<file path="config.mk">
export PLATFORM = asap7
export DESIGN_NAME = hpm_counter_bank_flat
export DESIGN_NICKNAME = d
export VERILOG_FILES = /design/src/rtl/hpm_pkg.sv /design/src/rtl/hpm_counter_bank_if.sv /design/src/rtl/hpm_counter_slice.sv /design/src/rtl/hpm_counter_bank.sv /design/src/flat_wrapper.sv
export SDC_FILE = /design/constraint.sdc
export NUM_CORES = 1
export LEC_CHECK = 0
export BUFFER_PORTS_ARGS = -buffer_cell BUFx2_ASAP7_75t_R
export CAP_MARGIN = 40
export CORE_MARGIN = 1.5
export CORE_UTILIZATION = 51
export CORNER = WC
export CTS_CLUSTER_DIAMETER = 40
export DETAILED_ROUTE_END_ITERATION = 16
export PLACE_DENSITY = 0.67
export REMOVE_ABC_BUFFERS = 1
export SLEW_MARGIN = 40
export SYNTH_ARGS = -nofsm -noshare
export SYNTH_HDL_FRONTEND = slang
export SYNTH_SLANG_ARGS = --single-unit
</file>
<file path="constraint.sdc">
# times in ps, capacitances in fF
create_clock -name clk -period 5540 [get_ports clk]
set_input_delay 554 -clock clk [delete_from_list [all_inputs] [get_ports clk]]
set_output_delay 554 -clock clk [all_outputs]
set_load 2 [all_outputs]
</file>
<file path="src/rtl/hpm_pkg.sv">
// Shared types and constants for the hardware performance-monitor counter bank.
package hpm_pkg;

  typedef enum logic [1:0] {
    FLD_COUNT = 2'd0,
    FLD_EVSEL = 2'd1,
    FLD_CTRL  = 2'd2,
    FLD_OVF   = 2'd3
  } reg_field_e;

  // Code 2 is taken by retire, so event k is selected by SRC_EVT_BASE + k.
  localparam int SRC_OFF      = 0;
  localparam int SRC_CYCLE    = 1;
  localparam int SRC_RETIRE   = 2;
  localparam int SRC_EVT_BASE = 3;

  typedef struct packed {
    logic freeze_on_ovf;
    logic ovf_ie;
    logic inhibit;
  } ctrl_t;

  localparam int CTRL_W = $bits(ctrl_t);

  function automatic int evsel_width(input int num_evt);
    return $clog2(num_evt + SRC_EVT_BASE);
  endfunction

endpackage

</file>
<file path="src/rtl/hpm_counter_bank_if.sv">
// Register port, event inputs and status outputs of the counter bank.
interface hpm_counter_bank_if #(
  parameter int WIDTH    = 64,
  parameter int NUM_CNT  = 4,
  parameter int NUM_EVT  = 8,
  parameter int RETIRE_W = 2
);
  localparam int IDX_W = $clog2(NUM_CNT);

  logic                cycle_en;
  logic [RETIRE_W-1:0] retire_cnt;
  logic [NUM_EVT-1:0]  evt_i;
  logic                reg_wr;
  logic                reg_rd;
  logic [IDX_W-1:0]    reg_idx;
  logic [1:0]          reg_field;
  logic [WIDTH-1:0]    reg_wdata;
  logic [WIDTH-1:0]    reg_rdata;
  logic                rd_valid;
  logic [NUM_CNT-1:0]  ovf_o;
  logic                irq_o;

  modport master (
    output cycle_en, retire_cnt, evt_i, reg_wr, reg_rd, reg_idx, reg_field, reg_wdata,
    input  reg_rdata, rd_valid, ovf_o, irq_o
  );

  modport slave (
    input  cycle_en, retire_cnt, evt_i, reg_wr, reg_rd, reg_idx, reg_field, reg_wdata,
    output reg_rdata, rd_valid, ovf_o, irq_o
  );

endinterface

</file>
<file path="src/rtl/hpm_counter_slice.sv">
// One performance counter: source select, increment, control bits and sticky overflow.
module hpm_counter_slice
  import hpm_pkg::*;
#(
  parameter int WIDTH     = 64,
  parameter int NUM_EVT   = 8,
  parameter int RETIRE_W  = 2,
  parameter int EVSEL_W   = 4,
  parameter int EVSEL_RST = 0
) (
  input  logic                clk,
  input  logic                rst,
  input  logic                count_en,
  input  logic [RETIRE_W-1:0] retire_cnt,
  input  logic [NUM_EVT-1:0]  evt,
  input  logic                wr_count,
  input  logic                wr_evsel,
  input  logic                wr_ctrl,
  input  logic [WIDTH-1:0]    wdata,
  input  logic                ovf_clr,
  output logic [WIDTH-1:0]    count,
  output logic [EVSEL_W-1:0]  evsel,
  output ctrl_t               ctrl,
  output logic                ovf,
  output logic                ovf_set
);

  logic [WIDTH-1:0] inc;
  logic [WIDTH:0]   sum;
  logic             active;

  always_comb begin
    inc = '0;
    if (evsel == EVSEL_W'(SRC_CYCLE)) begin
      inc = WIDTH'(1);
    end else if (evsel == EVSEL_W'(SRC_RETIRE)) begin
      inc = WIDTH'(retire_cnt);
    end else begin
      for (int k = 0; k < NUM_EVT; k++) begin
        if (evsel == EVSEL_W'(SRC_EVT_BASE + k)) inc = WIDTH'(evt[k]);
      end
    end
  end

  // A register write to the count drops this cycle's increment and its carry.
  assign active  = count_en & ~ctrl.inhibit & ~wr_count;
  assign sum     = {1'b0, count} + {1'b0, inc};
  assign ovf_set = active & sum[WIDTH];

  always_ff @(posedge clk or posedge rst) begin
    if (rst) begin
      count <= '0;
      evsel <= EVSEL_W'(EVSEL_RST);
      ctrl  <= '0;
      ovf   <= 1'b0;
    end else begin
      if (wr_count)    count <= wdata;
      else if (active) count <= sum[WIDTH-1:0];
      if (wr_evsel) evsel <= wdata[EVSEL_W-1:0];
      if (wr_ctrl)  ctrl  <= ctrl_t'(wdata[CTRL_W-1:0]);
      if (ovf_set)      ovf <= 1'b1;
      else if (ovf_clr) ovf <= 1'b0;
    end
  end

endmodule

</file>
<file path="src/rtl/hpm_counter_bank.sv">
// Performance counter bank: register decode, global freeze, read port and overflow interrupt.
module hpm_counter_bank
  import hpm_pkg::*;
#(
  parameter int WIDTH    = 64,
  parameter int NUM_CNT  = 4,
  parameter int NUM_EVT  = 8,
  parameter int RETIRE_W = 2
) (
  input logic               clk,
  input logic               rst,
  hpm_counter_bank_if.slave bus
);

  localparam int IDX_W   = $clog2(NUM_CNT);
  localparam int EVSEL_W = evsel_width(NUM_EVT);

  logic [WIDTH-1:0]   count [NUM_CNT];
  logic [EVSEL_W-1:0] evsel [NUM_CNT];
  ctrl_t              ctrl  [NUM_CNT];
  logic [NUM_CNT-1:0] ovf, ovf_set, ovf_ie, freeze_hit;
  logic [NUM_CNT-1:0] wr_count, wr_evsel, wr_ctrl, ovf_clr;
  logic               frozen, count_en;
  reg_field_e         field;
  logic [WIDTH-1:0]   rd_mux;
  logic [WIDTH-1:0]   rdata_p1;
  logic               vld_p1;

  assign field    = reg_field_e'(bus.reg_field);
  assign count_en = bus.cycle_en & ~frozen;

  // Out-of-range indices match no slice, so their writes vanish and reads return zero.
  always_comb begin
    wr_count = '0;
    wr_evsel = '0;
    wr_ctrl  = '0;
    ovf_clr  = '0;
    for (int i = 0; i < NUM_CNT; i++) begin
      if (bus.reg_wr && bus.reg_idx == IDX_W'(i)) begin
        wr_count[i] = (field == FLD_COUNT);
        wr_evsel[i] = (field == FLD_EVSEL);
        wr_ctrl[i]  = (field == FLD_CTRL);
      end
      ovf_clr[i] = bus.reg_wr && (field == FLD_OVF) && bus.reg_wdata[i];
    end
  end

  always_comb begin
    ovf_ie     = '0;
    freeze_hit = '0;
    for (int i = 0; i < NUM_CNT; i++) begin
      ovf_ie[i]     = ctrl[i].ovf_ie;
      freeze_hit[i] = ovf_set[i] & ctrl[i].freeze_on_ovf;
    end
  end

  for (genvar i = 0; i < NUM_CNT; i++) begin : g_cnt
    hpm_counter_slice #(
      .WIDTH    (WIDTH),
      .NUM_EVT  (NUM_EVT),
      .RETIRE_W (RETIRE_W),
      .EVSEL_W  (EVSEL_W),
      .EVSEL_RST(i == 0 ? SRC_CYCLE : (i == 1 ? SRC_RETIRE : SRC_OFF))
    ) u_slice (
      .clk       (clk),
      .rst       (rst),
      .count_en  (count_en),
      .retire_cnt(bus.retire_cnt),
      .evt       (bus.evt_i),
      .wr_count  (wr_count[i]),
      .wr_evsel  (wr_evsel[i]),
      .wr_ctrl   (wr_ctrl[i]),
      .wdata     (bus.reg_wdata),
      .ovf_clr   (ovf_clr[i]),
      .count     (count[i]),
      .evsel     (evsel[i]),
      .ctrl      (ctrl[i]),
      .ovf       (ovf[i]),
      .ovf_set   (ovf_set[i])
    );
  end

  // Frozen drops only after a full cycle with no overflow flag standing.
  always_ff @(posedge clk or posedge rst) begin
    if (rst)                 frozen <= 1'b0;
    else if (|freeze_hit)    frozen <= 1'b1;
    else if (ovf == '0)      frozen <= 1'b0;
  end

  always_comb begin
    rd_mux = '0;
    if (field == FLD_OVF) begin
      rd_mux = WIDTH'(ovf);
    end else begin
      for (int i = 0; i < NUM_CNT; i++) begin
        if (bus.reg_idx == IDX_W'(i)) begin
          case (field)
            FLD_COUNT: rd_mux = count[i];
            FLD_EVSEL: rd_mux = WIDTH'(evsel[i]);
            FLD_CTRL:  rd_mux = WIDTH'({ctrl[i]});
            default:   rd_mux = '0;
          endcase
        end
      end
    end
  end

  // p1: registered read response
  always_ff @(posedge clk or posedge rst) begin
    if (rst) begin
      vld_p1   <= 1'b0;
      rdata_p1 <= '0;
    end else begin
      vld_p1 <= bus.reg_rd;
      if (bus.reg_rd) rdata_p1 <= rd_mux;
    end
  end

  assign bus.reg_rdata = rdata_p1;
  assign bus.rd_valid  = vld_p1;
  assign bus.ovf_o     = ovf;
  assign bus.irq_o     = |(ovf & ovf_ie);

endmodule

</file>
<file path="src/flat_wrapper.sv">
// flat-port wrapper written by rule: the top's interface ports become plain ports
module hpm_counter_bank_flat import hpm_pkg::*;
#(
  parameter int WIDTH    = 64,
  parameter int NUM_CNT  = 4,
  parameter int NUM_EVT  = 8,
  parameter int RETIRE_W = 2
)
  (clk, rst, bus_cycle_en, bus_retire_cnt, bus_evt_i, bus_reg_wr, bus_reg_rd, bus_reg_idx, bus_reg_field, bus_reg_wdata, bus_reg_rdata, bus_rd_valid, bus_ovf_o, bus_irq_o);
  hpm_counter_bank_if #(.WIDTH(WIDTH), .NUM_CNT(NUM_CNT), .NUM_EVT(NUM_EVT), .RETIRE_W(RETIRE_W)) bus_i ();
  input logic clk;
  input logic rst;
  input wire logic [$bits(bus_i.cycle_en)-1:0] bus_cycle_en;
  input wire logic [$bits(bus_i.retire_cnt)-1:0] bus_retire_cnt;
  input wire logic [$bits(bus_i.evt_i)-1:0] bus_evt_i;
  input wire logic [$bits(bus_i.reg_wr)-1:0] bus_reg_wr;
  input wire logic [$bits(bus_i.reg_rd)-1:0] bus_reg_rd;
  input wire logic [$bits(bus_i.reg_idx)-1:0] bus_reg_idx;
  input wire logic [$bits(bus_i.reg_field)-1:0] bus_reg_field;
  input wire logic [$bits(bus_i.reg_wdata)-1:0] bus_reg_wdata;
  output wire logic [$bits(bus_i.reg_rdata)-1:0] bus_reg_rdata;
  output wire logic [$bits(bus_i.rd_valid)-1:0] bus_rd_valid;
  output wire logic [$bits(bus_i.ovf_o)-1:0] bus_ovf_o;
  output wire logic [$bits(bus_i.irq_o)-1:0] bus_irq_o;
  assign bus_i.cycle_en = bus_cycle_en;
  assign bus_i.retire_cnt = bus_retire_cnt;
  assign bus_i.evt_i = bus_evt_i;
  assign bus_i.reg_wr = bus_reg_wr;
  assign bus_i.reg_rd = bus_reg_rd;
  assign bus_i.reg_idx = bus_reg_idx;
  assign bus_i.reg_field = bus_reg_field;
  assign bus_i.reg_wdata = bus_reg_wdata;
  assign bus_reg_rdata = bus_i.reg_rdata;
  assign bus_rd_valid = bus_i.rd_valid;
  assign bus_ovf_o = bus_i.ovf_o;
  assign bus_irq_o = bus_i.irq_o;
  hpm_counter_bank #(.WIDTH(WIDTH), .NUM_CNT(NUM_CNT), .NUM_EVT(NUM_EVT), .RETIRE_W(RETIRE_W)) u_core (.clk(clk), .rst(rst), .bus(bus_i));
endmodule
</file>
==> out/metrics.yaml, run 1 <==
status: "completed"
clock_latency_ps: 137
start_util: 0.513
m3WireLength_um: 4640
syn_avg_cell_area_um2: 0.139
first_pass_iters: 4
grt_pass1_vias: 23398
ios: 153
fp.coreArea_um2: 661
vias: 26594
ir_drop_mv: 0.307
r2r_cells: 14
grt_pass1_wl_um: 13900
skew_ps: 15.0
cts_setup_buffers: 0
final_cells: 3141
drtIter0Drc: 667
fin_crit_ps: 1337
h-tree-depth: 1
slew_viol_final: 0
fmax_mhz: 748
yosysTopAreaCell: "DFFASRHQNx1"
cts_made_buffers: 23
wirelength_m2_um: 3280
worstPathArrival_ps: 1435
wl_um: 9360
cts-resized-gates: 0
max_slew.worst_pin.slew_ps: 191
ys_async_sr_fraction: 1.00
placed_cell_area_um2: 371
syn_area_um2: 339
wl_m4_um: 1200
ant_nets: 0
synth_top_area_share: 0.396
ys_seq_area_frac: 0.396
rsz0062_at_grt: "false"
setup_viol: 0
relSlewSlack: 0.403
cts_tree: "built"
grt_max_degree: 54
start_kind: "primary input"
grtUsageTotal: 0.131
vias_per_cell: 8.47
multi_input_area_um2: 186
antenna_cells: 0
p_leak_uw: 3.93
synth-seq-cells: 354
finalHoldViolations: 0
gp_congestion: 0.615
reg2reg_to: "u_core.g_cnt[1].u_slice.count[61]"
die_w_um: 28.8
io_buffers: 152
area.sequential_um2: 134
hold_path_class: "reg2reg"
clkSinkCount: 354
clock_path_buffers: 3
hpwl_um: 6990
area_growth_pct: 12.8
whs_ps: 82.4
synth_ff_type: "DFFASRHQNx1"
placed_cells: 3089
die-area_um2: 829
die_h_um: 28.8
synth_area_leaders: "DFFASRHQNx1, AO21x1, AND2x2"
crit_fanout: 7
cts.clk_slew.worst_paths_ps: 22
wl_per_cell_um: 2.98
drc: 0
required_ps: 5639
post-route-period-util: 0.241
fillCellCount: 3540
nets: 2976
postCtsHoldBufs: 0
path_class: "in2reg"
synthDistinctLibCells: 32
root_buffer: "BUFx8"
crit_start: "bus_evt_i[3]"
gr-total-overflow: 0
rr_startpoint: "u_core.g_cnt[1].u_slice.evsel[1]"
rrSetupSlack_ps: 4471
num_rows: 95
drive_gt1_frac: 0.317
setup_tns_ps: 0
ys_warn_count: 1
p_per_area_nw_per_um2: 538
finalInstanceArea_um2: 383
crit_path_end_kind: "flip-flop"
netlist_instances: 2434
setup.worst_path.end: "u_core.g_cnt[1].u_slice.count[61]"
drv_cap: 0
finalPower_uw: 206
cells in the mapped netlist, types with 10 or more instances:
cell / instances
XNOR2x2: 94
AND5x1: 20
NOR2x1: 56
OR3x1: 194
OA211x2: 23
AO21x1: 291
BUFx2: 158
AND3x1: 86
OR5x1: 59
OAI21x1: 34
AO221x1: 10
XOR2x2: 118
OA21x2: 123
INVx1: 179
OAI22x1: 121
AND4x1: 27
DFFASRHQNx1: 354
AND2x2: 237
OR4x1: 116
NAND2x1: 56
OR2x2: 44
layout by cell type, fill, tap and decap left out, types with 9 or more instances in the layout:
| master | synthesis | routed |
|---|---|---|
| AND3x1 | 86 | 86 |
| TIEHIx1 | 1 | 354 |
| AO21x1 | 291 | 290 |
| AO221x1 | 10 | 10 |
| BUFx2 | 158 | 172 |
| OA21x2 | 123 | 123 |
| DFFASRHQNx1 | 354 | 354 |
| BUFx16f | 0 | 31 |
| XOR2x2 | 118 | 118 |
| OAI22x1 | 121 | 121 |
| AND4x1 | 27 | 27 |
| OAI21x1 | 34 | 34 |
| OR5x1 | 59 | 59 |
| AND2x2 | 237 | 237 |
| BUFx3 | 0 | 19 |
| OR2x2 | 44 | 44 |
| AND5x1 | 20 | 20 |
| NOR2x1 | 56 | 56 |
| INVx1 | 179 | 177 |
| BUFx8 | 0 | 9 |
| OA211x2 | 23 | 23 |
| OR4x1 | 116 | 116 |
| NAND2x1 | 56 | 56 |
| XNOR2x2 | 94 | 94 |
| OR3x1 | 194 | 194 |
| BUFx6f | 0 | 23 |
cells by family (layout without fill, tap and decap cells):
logic type	Yosys count	count (layout)	share of synthesized area
AND/OR/NAND/NOR	901	901	0.247
AO/OA/AOI/OAI	625	625	0.198
flip-flops	354	354	0.396
buffers and inverters	337	453	0.0571
XOR/XNOR	212	212	0.100
adder cells (fa/ha/maj)	4	4	0.00241
other	1	354	0.000129
through the flow:
step / utilization / worst slack, ps
floorplan: - / 2840
global placement: 0.551 / 4092
finish: 0.579 / 4203
detailed placement: 0.562 / 4087
CTS: 0.576 / 4221
global route: 0.579 / 4198
area by class of cell:
class | instances | share of cell area
multi-input cells | 1742 | 0.485
flip-flops and latches | 354 | 0.351
repair buffers | 235 | 0.0609
tie cells | 354 | 0.0405
clock buffers | 37 | 0.0234
inverters | 179 | 0.0207
well taps | 238 | 0.0181
clock inverters | 2 | 0.000762
worst max-delay path: stages:
cell and delay, ps:
BUFx2 28, NAND2x1 14, OA211x2 56, OR4x1 63, NAND2x1 33, NAND2x1 26
FAx1 57, INVx1 33, OR5x1 97, OR4x1 106, OR5x1 118, OR5x1 93
OR4x1 65, XOR2x2 53, OA21x2 31
per-layer routing:
| metal | vias up | part of all wire | track usage |
|---|---|---|---|
| M7 | - | 0 | 0 |
| M6 | 0 | 0 | 0 |
| M5 | 2 | 0.025 | 0.0211 |
| M4 | 190 | 0.13 | 0.0335 |
| M3 | 2126 | 0.50 | 0.272 |
| M2 | 15129 | 0.35 | 0.314 |
| M1 | 9147 | - | - |
report_power, final:
group	internal (uW)	total, uW	switching [uW]
logic	34.4	62.5	25.2
clock network	26.4	48.3	21.7
registers	71.7	95.2	22.6
state kept, by name, indices dropped and copies added, names as in the netlist:
register                    count
u_core.g_cnt.u_slice.count    256
u_core.bus.reg_rdata           64
u_core.g_cnt.u_slice.evsel     16
u_core.g_cnt.u_slice.ctrl      12
u_core.g_cnt.u_slice.ovf        4
u_core.bus.rd_valid             1
u_core.frozen                   1
worst min-delay path by stage:
stage	startpoint	end	depth (start not counted)
floorplan	u_core.bus.reg_rdata[0]	u_core.bus.reg_rdata[0]	1
global placement	u_core.bus.reg_rdata[3]	u_core.bus.reg_rdata[3]	1
detailed placement	u_core.bus.reg_rdata[0]	u_core.bus.reg_rdata[0]	1
CTS	u_core.bus.reg_rdata[0]	u_core.bus.reg_rdata[0]	1
global route	u_core.bus.reg_rdata[0]	u_core.bus.reg_rdata[0]	1
finish	u_core.bus.reg_rdata[0]	u_core.bus.reg_rdata[0]	1
Power figures use the tool's default switching activity.
==> run 2, diff against run 1 <==
Settings changed: PLACE_DENSITY 0.67 to 0.69.
Clock period 5540 ps to 1175 ps, I/O delays scaled along.
==> run 2 against run 1 <==
Critical path depth decreased by 1; global-route usage is essentially flat; clock-buffer cell count down 2; worst setup slack lost 4100 ps; register-to-register slack worse by 4400 ps; power rose to 4.6 times the previous value; design area decreased by 0.61%; clock skew is 1.3 ps lower; combinational power grew to 4.5 times the previous value; clock power rose to 4.6 times the previous value; first-iteration DRC count is 8.8% higher; largest cell class unchanged.
==> out/metrics.yaml, run 2 (synthesis results as in run 1) <==
grt_max_degree: 67  # was 54
cts_made_buffers: 23  # unchanged
clock_path_buffers: 3  # unchanged
gr-usage-m3: 0.270  # was 0.272
crit_fanout: 7  # unchanged
start_util: 0.513  # unchanged
setup_tns_ps: 0  # unchanged
root_buffer: "BUFx8"  # unchanged
fin_ws_ps: 117  # was 4203 ps
setup_viol: 0  # unchanged
utilization: 0.576  # was 0.579
ant_nets: 0  # unchanged
clkSinkCount: 354  # unchanged
antenna_cells: 0  # unchanged
p_per_area_nw_per_um2: 2500  # was 538 nW/um2
wl_per_cell_um: 2.99  # was 2.98 um
first_pass_iters: 4  # unchanged
fp.coreArea_um2: 661  # unchanged
clock_latency_ps: 135  # was 137 ps
start_kind: "flip-flop"  # was primary input
whs_ps: 18.7  # was 82.4 ps
cts-resized-gates: 0  # unchanged
drtIter0Drc: 726  # was 667
top_usage_layer: "M2"  # unchanged
post-route-period-util: 0.900
die_w_um: 28.8  # unchanged
skew_ps: 13.7  # was 15.0 ps
area_growth_pct: 12.1  # was 12.8%
hpwl_um: 6890  # was 6990 um
use_m2: 0.306  # was 0.314
placed_cell_area_um2: 367  # was 371 um2
die_h_um: 28.8  # unchanged
fin_crit_ps: 1058
nets: 2967  # was 2,976
ir_drop_mv: 1.52  # was 0.307 mV
crit_path_end_kind: "flip-flop"  # unchanged
status: "completed"  # unchanged
ios: 153  # unchanged
cts.clk_slew.worst_paths_ps: 24  # was 22 ps
drv_cap: 0  # unchanged
path_class: "reg2reg"  # was in2reg
cts_tree: "built"  # unchanged
grtUsageTotal: 0.131  # about the same
worstPathArrival_ps: 1160  # was 1435 ps
slew_viol_final: 0  # unchanged
drc: 0  # unchanged
grt_pass1_wl_um: 13800  # was 13,900 um
finalInstanceArea_um2: 380  # was 383 um2
io_buffers: 152  # unchanged
gp_congestion: 0.615  # about the same
h-tree-depth: 1  # unchanged
globalRoutem4Util: 0.0354  # was 0.0335
die-area_um2: 829  # unchanged
mostFrequentLayoutCells: "DFFASRHQNx1, TIEHIx1, AO21x1"  # unchanged
p_leak_uw: 3.87  # was 3.93 uW
required_ps: 1277  # was 5639 ps
relSlewSlack: 0.406  # was 0.403
wl_um: 9360  # about the same
largest_reg_flops: 256  # unchanged
drive_gt1_frac: 0.315  # was 0.317
vias: 26836  # was 26,594
num_rows: 95  # unchanged
max_slew.worst_pin.slew_ps: 190  # was 191 ps
finalHoldViolations: 0  # unchanged
place_ws_ps: 147  # was 4087 ps
grt_pass1_vias: 23566  # was 23,398
rsz0062_at_grt: "false"  # unchanged
hold_path_class: "in2async"  # was reg2reg
fmax_mhz: 945
vias_per_cell: 8.57  # was 8.47
gr-total-overflow: 0  # unchanged
regMostFlops: "u_core.g_cnt.u_slice.count"  # unchanged
-- run 2: path summary, 6_finish.rpt --
path / end / cells after the start / slack [ps] / from
min in group clk: u_core.g_cnt[1].u_slice.count[21] / 2 / 20 / bus_reg_wdata[21]
max in group asynchronous: u_core.bus.reg_rdata[2] / 6 / 845 / rst
setup reg to reg: u_core.g_cnt[1].u_slice.count[61] / 14 / 117 / u_core.g_cnt[1].u_slice.evsel[1]
hold reg to reg: u_core.bus.reg_rdata[2] / 1 / 82 / u_core.bus.reg_rdata[2]
setup / recovery: u_core.g_cnt[1].u_slice.count[61] / 14 / 117 / u_core.g_cnt[1].u_slice.evsel[1]
hold / removal: u_core.g_cnt[3].u_slice.count[28] / 3 / 19 / rst
-- run 2: area by class of cell --
type | count | area (um2)
inverter | 179 | 7.92
clock inverter | 3 | 0.233
clock buffer | 35 | 8.79
timing repair buffer | 226 | 21.2
tie | 354 | 15.5
sequential | 354 | 134
fill | 3485 | 280
multi-input combinational | 1742 | 186
tap | 238 | 6.94
-- run 2: routing by layer --
metal / routed length (um) / up-vias
M1: - / 9128
M5: 322 / 2
M3: 4600 / 2323
M2: 3170 / 15117
M6: 0 / 0
M4: 1270 / 266
M7: 0 / -
-- run 2: critical path: stages, from the launching register on --
cell	delay, ps
DFFASRHQNx1	127
INVx1	46
OA211x2	69
OR4x1	65
NAND2x1	33
NAND2x1	24
FAx1	59
INVx1	32
OR5x1	97
OR4x1	106
OR5x1	117
OR5x1	92
OR4x1	65
XOR2x2	54
OA21x2	30
-- run 2: repair_timing --
item | in CTS | in global routing
endpoints found under the hold margin | 0 | 6
hold buffers | 0 | 1
setup buffers | 0 | 0
-- run 2: per-stage QoR --
step | instances | power [uW]
after detailed placement | 3074 | 724
after CTS | 3112 | 945
final | 3131 | 951
after floorplan | 2629 | 667
after global routing | 3131 | 976
after global placement | 3053 | 717
-- run 2: report_power, final --
group	internal [uW]	total [uW]	switching, uW
clock	122	223	101
sequential	338	445	106
combinational	161	282	119
total	621	951	325
